==> src/rtl/sr_excite_drv.sv <==
// sr_excite_drv: write-side excitation driver for a bank of srff cells.
//
// Accepts a target word over valid/ready. Computes per-bit set/reset excitation
// against a shadow copy of the bank. Drives a one-cycle S/R pulse, waits
// SETTLE_CYCLES, then pulses done. S and R are never high on the same bit.
//
// Optional feature: define SR_EXCITE_VERIFY_EN to compare the bank readback
// (q_fb) with the target in CHECK. This drives err and resyncs the shadow from
// q_fb. Without the macro, q_fb is ignored and err is tied low.
//
// Ports:
//   clk, rst_n     clock, asynchronous active-low reset
//   in_valid/ready target handshake; in_data is the target word
//   s_out, r_out   registered set/reset excitation to the bank
//   q_fb           bank q outputs (verify build only)
//   busy           transfer in progress (DRIVE..CHECK)
//   done           one-cycle completion pulse (CHECK)
//   err            last transfer failed verification (level)
module sr_excite_drv #(
  parameter int unsigned WIDTH         = 8,
  parameter int unsigned SETTLE_CYCLES = 2
) (
  input  logic             clk,
  input  logic             rst_n,
  input  logic             in_valid,
  output logic             in_ready,
  input  logic [WIDTH-1:0] in_data,
  output logic [WIDTH-1:0] s_out,
  output logic [WIDTH-1:0] r_out,
  input  logic [WIDTH-1:0] q_fb,
  output logic             busy,
  output logic             done,
  output logic             err
);

  localparam int unsigned CntW = $clog2(SETTLE_CYCLES + 1);

  typedef enum logic [1:0] {StIdle, StDrive, StSettle, StCheck} state_e;

  state_e            state_q, state_d;
  logic [WIDTH-1:0]  target_q, target_d;
  logic [WIDTH-1:0]  shadow_q, shadow_d;
  logic [CntW-1:0]   cnt_q, cnt_d;
  logic [WIDTH-1:0]  s_q, s_d;
  logic [WIDTH-1:0]  r_q, r_d;

`ifdef SR_EXCITE_VERIFY_EN
  logic err_q, err_d;
`else
  logic unused_q_fb;
  assign unused_q_fb = ^q_fb;
`endif

  always_comb begin
    state_d  = state_q;
    target_d = target_q;
    shadow_d = shadow_q;
    cnt_d    = cnt_q;
    // Excitation is only ever non-zero for the single DRIVE cycle.
    s_d      = '0;
    r_d      = '0;
`ifdef SR_EXCITE_VERIFY_EN
    err_d    = err_q;
`endif
    unique case (state_q)
      StIdle: begin
        if (in_valid) begin
          target_d = in_data;
          s_d      = in_data & ~shadow_q;
          r_d      = ~in_data & shadow_q;
          state_d  = StDrive;
        end
      end
      StDrive: begin
        cnt_d   = CntW'(SETTLE_CYCLES - 1);
        state_d = StSettle;
      end
      StSettle: begin
        if (cnt_q == '0) begin
          state_d = StCheck;
        end else begin
          cnt_d = cnt_q - CntW'(1);
        end
      end
      StCheck: begin
`ifdef SR_EXCITE_VERIFY_EN
        err_d    = (q_fb != target_q);
        // Resync from the bank so a retry re-excites any bits that failed.
        shadow_d = q_fb;
`else
        shadow_d = target_q;
`endif
        state_d  = StIdle;
      end
      default: state_d = StIdle;
    endcase
  end

  always_ff @(posedge clk or negedge rst_n) begin
    if (!rst_n) begin
      state_q  <= StIdle;
      target_q <= '0;
      shadow_q <= '0;
      cnt_q    <= '0;
      s_q      <= '0;
      r_q      <= '0;
    end else begin
      state_q  <= state_d;
      target_q <= target_d;
      shadow_q <= shadow_d;
      cnt_q    <= cnt_d;
      s_q      <= s_d;
      r_q      <= r_d;
    end
  end

`ifdef SR_EXCITE_VERIFY_EN
  always_ff @(posedge clk or negedge rst_n) begin
    if (!rst_n) begin
      err_q <= 1'b0;
    end else begin
      err_q <= err_d;
    end
  end
  assign err = err_q;
`else
  assign err = 1'b0;
`endif

  assign s_out    = s_q;
  assign r_out    = r_q;
  assign in_ready = (state_q == StIdle);
  assign busy     = (state_q != StIdle);
  assign done     = (state_q == StCheck);

endmodule

==> config.mk <==
export PLATFORM = asap7
export DESIGN_NAME = sr_excite_drv
export DESIGN_NICKNAME = d
export VERILOG_FILES = /design/src/rtl/sr_excite_drv.sv
export SDC_FILE = /design/constraint.sdc
export NUM_CORES = 1
export LEC_CHECK = 0
export BUFFER_PORTS_ARGS = -buffer_cell BUFx2_ASAP7_75t_R
export CORE_UTILIZATION = 55
export CORNER = BC
export CTS_BUF_LIST = BUFx8_ASAP7_75t_R
export DETAILED_ROUTE_END_ITERATION = 6
export PLACE_DENSITY = 0.82
export SYNTH_ARGS = -nofsm -noshare
export SYNTH_HDL_FRONTEND = slang
export SYNTH_SLANG_ARGS = --single-unit
==> constraint.sdc <==
# times in ps, capacitances in fF
create_clock -name clk -period 163 [get_ports clk]
set_clock_uncertainty 5 [all_clocks]
set_input_delay 32.6 -clock clk [delete_from_list [all_inputs] [get_ports clk]]
set_output_delay 32.6 -clock clk [all_outputs]
set_load 1 [all_outputs]
==> impl_metrics.env, run 1 <==
export IMPL_outcome="finished, violations left"
export IMPL_failed_checks="negative setup slack"
export IMPL_path_cells="BUFx6f -> BUFx3 -> AND3x4 -> AO21x2"
export IMPL_cts_made_buffers=5
export IMPL_syn_area_um2=22.1
export IMPL_cpPeakStageDelay_ps=48
export IMPL_rows=23
export IMPL_grt_pass1_wl_um=588
export IMPL_m4_usage_pct=2.24
export IMPL_finalNetCount=229
export IMPL_route_detailed_drc=0
export IMPL_yosysUniqueCellTypes=22
export IMPL_post_dp_hpwl_um=252
export IMPL_rr_startpoint="state_q[1]"
export IMPL_switchingPower_mw=0.458
export IMPL_worstPathRequired_ps=181
export IMPL_drt_pass1_iterations=1
export IMPL_use_m3_pct=15.6
export IMPL_dp_cells=242
export IMPL_clock_path_buffers=2
export IMPL_setup_tns_ps=-38.0
export IMPL_cp_max_fo=22
export IMPL_grt_busiest_layer="M3"
export IMPL_powerDensity_mw_per_mm2=47000
export IMPL_post_route_period_util_pct=103
export IMPL_worstHoldPathType="input pin to register"
export IMPL_clk_latency_ps=35
export IMPL_holdWs_ps=3.56
export IMPL_grt_start_max_net_pins=37
export IMPL_r2r_end="target_q[5]"
export IMPL_clkSlewWorstSetupHoldPaths_ps=11
export IMPL_cts_root_buf="BUFx8"
export IMPL_r2r_cells=4
export IMPL_chipHeight_um=8.34
export IMPL_vias=1402
export IMPL_min_delay_start="in_data[3]"
export IMPL_core_area_um2=38.9
export IMPL_cp_buffers_inverters=2
export IMPL_grt_usage_pct=6.89
export IMPL_p_int_mw=0.883
export IMPL_die_w_um=8.34
export IMPL_slew_limit_headroom_pct=65.4
export IMPL_fmax_mhz=5990
export IMPL_grt_pass1_vias=1352
export IMPL_drive_above_1_share_pct=32.7
export IMPL_leakage_nw=12.2
export IMPL_cts_hold_buffers_added=0
export IMPL_clockPowerShare_pct=19.3
export IMPL_ys_seq_area_share_pct=61.8
export IMPL_drv_cap=0
export IMPL_setup_worst_path_end_class="register"
export IMPL_maxSlewViolCount=0
export IMPL_htreeDepth=2
export IMPL_r2r_setup_slack_ps=-4
export IMPL_ys_warn_count=1
export IMPL_io_buffers=29
export IMPL_fin_cells=257
export IMPL_synth_seq_cells=36
export IMPL_setup_viol=17
export IMPL_wl_um=351
export IMPL_cp_top_family="flip-flops"
export IMPL_pre_cts_ws_ps=5.83
export IMPL_combPwrFrac_pct=41.9
export IMPL_crit_type="register to register"
export IMPL_finalHoldViolCount=0
export IMPL_diodes=0
export IMPL_syn_instance_count=134
export IMPL_startpoint_type="register"
export IMPL_start_util_pct=56.7
export IMPL_dieArea_um2=69.5
export IMPL_routedWlPerCell_um=1.37
export IMPL_cts_sinks=36
export IMPL_arrival_ps=185
export IMPL_fin_crit_ps=167
export IMPL_ioPinCount=39
export IMPL_rsz0062_at_grt="yes"
export IMPL_hold_depth=2
export IMPL_ant_nets=0
export IMPL_cts_tree="done"
export IMPL_place_gp_congestion=0.461
export IMPL_finalWorstSetupSlack_ps=-4.08
export IMPL_finalInstanceArea_um2=28.5
export IMPL_vias_per_cell=5.46
export IMPL_grt_ovfl_total=0
export IMPL_avgSynthCellArea_um2=0.165
export IMPL_slowest_stage="DFFASRHQNx1"
export IMPL_worstHoldEndpoint="s_out[3]"
export IMPL_grt_use_m2_pct=12.0
export IMPL_p_seq_share_pct=38.8
export IMPL_switching_share_pct=34.1
export IMPL_syn_to_final_growth_pct=29.1
export IMPL_tightestPinTransition_ps=111
export IMPL_post_dp_cell_area_um2=26.6
export IMPL_drt_initial_drc_count=0
export IMPL_irDropWorstVdd_uv=16200
synth_stat cells:
cell type,count,area (um^2)
BUFx2,3,0.219
AND2x2,1,0.0875
MAJx2,1,0.131
BUFx12f,1,0.262
NOR2x2,1,0.146
AND3x4,1,0.204
TIEHIx1,1,0.0437
TIELOx1,1,0.0437
NAND3x1,1,0.160
NAND2x1,2,0.175
OA21x2,10,1.02
BUFx6f,3,0.437
NOR2x1,7,0.612
AOI211x1,1,0.175
DFFASRHQNx1,36,13.6
XOR2x2,1,0.160
OR3x1,8,0.700
AOI21x1,8,0.933
AND3x1,10,0.875
AO21x2,5,0.510
INVx1,29,1.27
AO21x1,3,0.262
logic make-up (layout without fill, tap and decap cells):
group,count (synthesis),count (layout),share of synthesized area (%)
DFF,36,36,61.8
buffers and inverters,36,78,9.91
and+or+nand+nor,31,31,13.4
AOI/OAI and AO/OA,27,27,13.1
other,2,37,0.396
adders and majority gates,1,1,0.594
xor gates and xnor gates,1,1,0.727
power by group through the flow:
stage | combinational (mW) | clock (mW) | sequential [mW]
finish | 0.561 | 0.259 | 0.520
global route | 0.585 | 0.269 | 0.526
CTS | 0.523 | 0.261 | 0.525
detailed placement | 0.481 | 0 | 0.536
global placement | 0.469 | 0 | 0.531
floorplan | 0.426 | 0 | 0.515
metal layers:
layer	wire, um	vias up
M1	-	527
M2	99	754
M3	203	94
M4	26	27
M5	22	0
M6	0	0
M7	0	-
stage by stage:
step | util (%) | total power [mW]
final | 73.3 | 1.34
after global routing | 73.3 | 1.38
after CTS | 72.3 | 1.31
after detailed placement | 68.5 | 1.02
after global placement | 68.5 | 1.00
after floorplan | - | 0.941
timing repair:
action | 4_1_cts | 5_1_grt
setup endpoints to repair | 3 | 14
setup buffers | 4 | 3
gates resized for setup | 2 | 3
endpoints found under the hold margin | 0 | 0
pin swaps | 0 | 1
final cells by class:
cell class | instances | area [um^2]
timing repair buffer | 41 | 3.37
multi-input combinational | 60 | 6.21
inverter | 29 | 1.27
clock inverter | 3 | 0.175
tie | 37 | 1.62
tap | 46 | 1.34
fill | 183 | 10.4
sequential | 36 | 13.6
clock buffer | 5 | 0.875
worst max path at each step:
| stage | startpoint | endpoint | slack (ps) | cells after the start |
|---|---|---|---|---|
| 6_report | state_q[1] | target_q[5] | -4 | 4 |
| 2_1_floorplan | state_q[1] | in_ready | 22 | 4 |
| 3_5_place_dp | state_q[0] | target_q[3] | 6 | 2 |
| 4_1_cts | state_q[0] | done | -5 | 3 |
| 5_1_grt | state_q[1] | in_ready | -7 | 4 |
| 3_3_place_gp | state_q[0] | target_q[3] | 8 | 2 |
state kept, by name (all words and copies together) (netlist names):
name / flops
shadow_q: 8
s_out: 8
state_q: 2
r_out: 8
cnt_q: 2
target_q: 8
layout by cell type (no fill, tap or decap), drive strengths merged:
| master | synthesis | final |
|---|---|---|
| OR3 | 8 | 8 |
| XOR2 | 1 | 1 |
| NAND2 | 2 | 2 |
| MAJ | 1 | 1 |
| OA21 | 10 | 10 |
| TIELO | 1 | 1 |
| AOI211 | 1 | 1 |
| INV | 29 | 32 |
| NOR2 | 8 | 8 |
| DFFASRHQN | 36 | 36 |
| BUF | 7 | 46 |
| NAND3 | 1 | 1 |
| AO21 | 8 | 8 |
| AND3 | 11 | 11 |
| AOI21 | 8 | 8 |
| TIEHI | 1 | 36 |
| AND2 | 1 | 1 |
worst reg2reg max path, stage by stage (launching register included):
cell and delay (ps):
DFFASRHQNx1 48, BUFx6f 17, BUFx3 19, AND3x4 35, AO21x2 31
Note: power is estimated with default switching activity, not from simulation.
==> run 2, diff against run 1 <==
ABC_AREA = 1   (was default)
==> run 2 against run 1 <==
  * The run still ends with negative setup slack unresolved
  * Cell count rose by 2.7%
  * Non-clock buffer count did not move
  * Flip-flop and latch count did not move
  * First-iteration DRC count rose by 22
  * Clock-buffer cell count did not move
  * Largest power group unchanged
  * Hold slack improved by 4.6 ps
  * Sequential power fell by 3%
==> impl_metrics.env, run 2 <==
export IMPL_outcome="finished, violations left"
export IMPL_failed_checks="negative setup slack"
export IMPL_grt_ovfl_total=0
export IMPL_maxSlewViolCount=0
export IMPL_grt_busiest_layer="M3"
export IMPL_clkSlewWorstSetupHoldPaths_ps=10
export IMPL_m4_usage_pct=2.72
export IMPL_grt_use_m2_pct=11.7
export IMPL_rsz0062_at_grt="yes"
export IMPL_drt_pass1_iterations=3
export IMPL_vias=1366
export IMPL_grt_start_max_net_pins=37
export IMPL_worstHoldEndpoint="r_out[7]"
export IMPL_drt_initial_drc_count=22
export IMPL_synth_async_reset_ratio_pct=100
export IMPL_slew_limit_headroom_pct=62.0
export IMPL_route_detailed_drc=0
export IMPL_finalWorstSetupSlack_ps=-3.50
export IMPL_ioPinCount=39
export IMPL_grt_usage_pct=6.85
export IMPL_place_gp_congestion=0.474
export IMPL_io_buffers=29
export IMPL_setup_worst_path_end_class="primary output"
export IMPL_cts_sinks=36
export IMPL_vias_per_cell=5.17
export IMPL_clk_latency_ps=35
export IMPL_r2r_end="r_out[2]"
export IMPL_arrival_ps=129
export IMPL_clock_path_buffers=2
export IMPL_finalHoldViolCount=0
export IMPL_finalNetCount=239
export IMPL_tightestPinTransition_ps=122
export IMPL_mostFrequentLayoutCell="INVx1"
export IMPL_syn_area_um2=22.3
export IMPL_irDropWorstVdd_uv=13100
export IMPL_crit_type="register to primary output"
export IMPL_post_dp_hpwl_um=258
export IMPL_fmax_mhz=6010
export IMPL_ys_warn_count=1
export IMPL_syn_to_final_growth_pct=30.1
export IMPL_core_area_um2=39.2
export IMPL_synth_seq_cells=36
export IMPL_ys_flop_type="DFFASRHQNx1"
export IMPL_powerDensity_mw_per_mm2=44100
export IMPL_die_w_um=8.37
export IMPL_drv_cap=0
export IMPL_utilization_pct=74.1
export IMPL_post_route_period_util_pct=102
export IMPL_cts_made_buffers=5
export IMPL_rows=23
export IMPL_final_cell_mix="INVx1 (37), DFFASRHQNx1 (36), TIEHIx1 (36), BUFx2 (26), BUFx3 (12)"
export IMPL_startpoint_type="register"
export IMPL_cp_max_fo=2
export IMPL_yosysMostFrequentCell="INVx1"
export IMPL_start_util_pct=56.9
export IMPL_worstPathRequired_ps=125
export IMPL_fin_crit_ps=166
export IMPL_grt_pass1_vias=1392
export IMPL_grt_pass1_wl_um=587
export IMPL_cts_root_buf="BUFx8"
export IMPL_min_delay_start="in_data[7]"
export IMPL_setup_viol=2
export IMPL_cts_tree="done"
export IMPL_synth_top_cells_by_count="INVx1 (38), DFFASRHQNx1 (36), NAND2x1 (14)"
export IMPL_r2r_setup_slack_ps=3
export IMPL_cp_startpoint="state_q[0]"
export IMPL_r2r_cells=6
export IMPL_fill_cells=201
export IMPL_ys_seq_area_share_pct=61.1
export IMPL_diodes=0
export IMPL_post_dp_cell_area_um2=27.3
export IMPL_htreeDepth=2
export IMPL_worstHoldPathType="input pin to register"
export IMPL_rr_startpoint="state_q[0]"
export IMPL_chipHeight_um=8.37
export IMPL_avgSynthCellArea_um2=0.157
export IMPL_use_m3_pct=15.5
export IMPL_synth_area_top_cells="DFFASRHQNx1 (61%), INVx1 (7.4%), NAND2x1 (5.5%)"
export IMPL_leakage_nw=12.7
export IMPL_routedWlPerCell_um=1.31
export IMPL_wl_um=347
export IMPL_hold_depth=3
export IMPL_yosysUniqueCellTypes=18
export IMPL_dieArea_um2=70.1
export IMPL_ant_nets=0
export IMPL_syn_instance_count=142
export IMPL_finalInstanceArea_um2=29.1
export IMPL_yosysTopAreaCellShare_pct=61.1
export IMPL_synth_top_area_cell="DFFASRHQNx1"
export IMPL_drive_above_1_share_pct=29.8
[run 2: cell types whose count changed after synthesis, sizes merged, moves of 2 or more]
cell / before / now
OAI21: 0 / 10
AO21: 8 / 1
AND3: 11 / 9
OR3: 8 / 0
NAND2: 2 / 18
BUF: 7 / 5
NOR2: 8 / 13
INV: 29 / 38
AOI21: 8 / 1
OA21: 10 / 8
[run 2: per-layer routing]
layer	part of all wire [%]	wire [um]
M2	28	96
M3	57	199
M4	9.2	32
M5	5.2	18
M6	0	0
M7	0	0
[run 2: power breakdown]
group / internal [mW] / total, mW / switching [mW]
Combinational: 0.254 / 0.537 / 0.283
Sequential: 0.435 / 0.504 / 0.0686
Clock: 0.139 / 0.239 / 0.100
[run 2: worst max path at each step]
stage	to	slack (ps)	cells after the start
2_1_floorplan	target_q[0]	14	4
3_3_place_gp	target_q[1]	17	5
3_5_place_dp	target_q[1]	13	5
4_1_cts	busy	-1	3
5_1_grt	done	-6	3
6_report	done	-3	3
[run 2: through the flow]
stage          setup WS [ps]  setup TNS (ps)  cells  total power, mW  hold slack [ps]
6_report               -3.50           -5.47    264             1.28             8.19
5_1_grt                -5.90           -12.1    264             1.32             8.53
4_1_cts                -1.12           -1.40    263             1.26             8.08
3_5_place_dp            13.5               0    253            0.974             34.6
3_3_place_gp            16.8               0    253            0.955             34.0
2_1_floorplan           13.6               0    177            0.883             10.7
[run 2: logic make-up after synthesis]
group,count (synthesis),synth area share [%]
other cells,2,0.392
compound gates,21,10.6
simple gates,40,17.2
flops,36,61.1
buf+inv,43,10.6
[run 2: cell type report]
type	instances	area (um^2)	share of cell area, %
Multi-Input combinational cell	61	6.40	22.0
Timing Repair Buffer	41	3.50	12.0
Sequential cell	36	13.6	47.0
Clock buffer	5	0.875	3.01
Inverter	38	1.68	5.77
Tap cell	46	1.34	4.62
Tie cell	37	1.62	5.57
[run 2: critical path, cell delays in order, from the launching register on]
cell and delay (ps):
DFFASRHQNx1 50, BUFx3 21, NOR2x2 8, BUFx3 13
[run 2: timing repair]
action / CTS / global route
gates resized for setup: 3 / 6
hold buffers: 0 / 0
setup buffers: 5 / 1
pin swaps: 2 / 4
setup endpoints to repair: 3 / 20
hold endpoints to repair: 0 / 0
==> run 3, diff against run 2 <==
CELL_PAD_IN_SITES_DETAIL_PLACEMENT = 0   (was default)
CELL_PAD_IN_SITES_GLOBAL_PLACEMENT = 1   (was default)
CORE_UTILIZATION = 45   (was 55)
GPL_ROUTABILITY_DRIVEN = 0   (was default)
PLACE_DENSITY = default   (was 0.82)
PLACE_DENSITY_LB_ADDON = 0.1   (was default)
RECOVER_POWER = 25   (was default)
==> run 3 against run 2 <==
  * The run still ends with negative setup slack unresolved
  * Global-route usage fell by 1.2 points
  * Power is 4.2% higher
  * Sequential share of layout area is 1.2 points lower
  * Combinational power grew 3%
  * Critical endpoint unchanged
  * Largest cell class unchanged
  * Highest routed layer unchanged
==> impl_metrics.env, run 3 (synthesized netlist as in run 2, its figures left out) <==
export IMPL_outcome="finished, violations left"
export IMPL_failed_checks="negative setup slack"
export IMPL_post_route_period_util_pct=101
export IMPL_syn_to_final_growth_pct=33.6
export IMPL_finalWorstSetupSlack_ps=-2.24
export IMPL_cts_root_buf="BUFx8"
export IMPL_fin_crit_ps=165
export IMPL_chipHeight_um=9.05
export IMPL_setup_viol=2
export IMPL_slowest_stage="DFFASRHQNx1"
export IMPL_clock_path_buffers=2
export IMPL_vias_per_cell=5.01
export IMPL_cts_made_buffers=5
export IMPL_grt_usage_pct=5.61
export IMPL_cts_hold_buffers_added=0
export IMPL_drt_pass1_iterations=2
export IMPL_arrival_ps=128
export IMPL_cpMostUsedCell="BUFx3"
export IMPL_routedWlPerCell_um=1.22
export IMPL_powerDensity_mw_per_mm2=44700
export IMPL_route_detailed_drc=0
export IMPL_fmax_mhz=6050
export IMPL_die_w_um=9.05
export IMPL_startpoint_type="register"
export IMPL_dieArea_um2=81.8
export IMPL_grt_pass1_wl_um=567
export IMPL_cts_tree="done"
export IMPL_wl_um=333
export IMPL_grt_ovfl_total=0
export IMPL_htreeDepth=2
export IMPL_path_cells="BUFx3 -> NOR2x2 -> BUFx3"
export IMPL_setup_tns_ps=-3.36
export IMPL_io_buffers=29
export IMPL_dp_cells=255
export IMPL_fin_cells=272
export IMPL_irDropWorstVdd_uv=9770
export IMPL_finalHoldViolCount=0
export IMPL_vias=1364
export IMPL_leakage_nw=13.4
export IMPL_finalNetCount=240
export IMPL_diodes=0
export IMPL_worstHoldPathType="input pin to register"
export IMPL_grt_pass1_vias=1354
export IMPL_fill_cells=263
export IMPL_mostFrequentLayoutCell="INVx1"
export IMPL_p_total_mw=1.33
export IMPL_post_dp_hpwl_um=237
export IMPL_crit_type="register to primary output"
export IMPL_drt_initial_drc_count=30
export IMPL_clk_latency_ps=35
export IMPL_cts_sinks=36
export IMPL_setup_worst_path_end_class="primary output"
export IMPL_start_util_pct=47.5
export IMPL_maxSlewViolCount=0
export IMPL_core_area_um2=47.0
export IMPL_rsz0062_at_grt="yes"
export IMPL_rows=25
export IMPL_cpPeakStageDelay_ps=50
export IMPL_slew_limit_headroom_pct=60.7
export IMPL_ant_nets=0
export IMPL_clkSlewWorstSetupHoldPaths_ps=11
export IMPL_drive_above_1_share_pct=31.1
export IMPL_worstPathRequired_ps=125
export IMPL_final_cell_mix="INVx1 (39), DFFASRHQNx1 (36), TIEHIx1 (36), BUFx2 (26), NOR2x1 (11)"
export IMPL_tightestPinTransition_ps=126
export IMPL_ioPinCount=39
export IMPL_grt_start_max_net_pins=37
export IMPL_cp_max_fo=2
export IMPL_drv_cap=0
[run 3: repair_timing]
item,in CTS,in global routing
setup endpoints to repair,3,23
gates cloned,0,1
resized for setup,5,15
endpoints found under the hold margin,0,0
setup buffers,8,0
pin swaps,1,4
[run 3: worst max-delay path: cells and delay by family, from the launching register on]
family                 cells  cell delay (ps)
buffers and inverters      2               34
flip-flops                 1               50
AND/OR/NAND/NOR            1                8
[run 3: area by class of cell]
class	count	area, um^2	area share [%]
clock inverter	2	0.0875	0.293
multi-input combinational	61	6.52	21.8
sequential	36	13.6	45.7
inverter	38	1.68	5.62
clock buffer	6	1.05	3.52
timing repair buffer	42	3.79	12.7
tie	37	1.62	5.42
tap	50	1.46	4.89
[run 3: worst paths after layout]
path                             start          end  slack (ps)  cells past startpoint
min in group asynchronous        rst_n  target_q[1]           8                      1
setup reg to reg            state_q[0]     r_out[1]           2                      6
max in group asynchronous        rst_n  target_q[2]         114                      1
hold / removal              in_data[5]  target_q[5]           6                      3
setup / recovery            state_q[0]         done          -2                      3
hold reg to reg            target_q[3]  target_q[3]          34                      1
[run 3: routing by layer]
| layer | wire (um) | part of all wire [%] | track usage (%) |
|---|---|---|---|
| M5 | 19 | 5.7 | 2.45 |
| M2 | 110 | 33 | 10.3 |
| M4 | 34 | 10 | 2.71 |
| M3 | 169 | 51 | 12.0 |
| M6 | 0 | 0 | 0 |
| M7 | 0 | 0 | 0 |
[run 3: where the power goes]
group,internal (mW),switching [mW],total (mW)
clock network,0.169,0.110,0.279
logic,0.271,0.284,0.555
registers,0.435,0.0651,0.500
[run 3: stage by stage]
step / utilization, % / hold WS [ps] / instance area (um^2) / worst slack, ps
finish: 63.5 / 6.10 / 29.8 / -2.24
global placement: 57.7 / 34.0 / 27.1 / 7.95
global route: 63.5 / 6.13 / 29.8 / -6.19
floorplan: - / 10.7 / 23.9 / 13.6
detailed placement: 57.7 / 34.4 / 27.1 / 6.65
CTS: 62.0 / 7.69 / 29.1 / -2.38
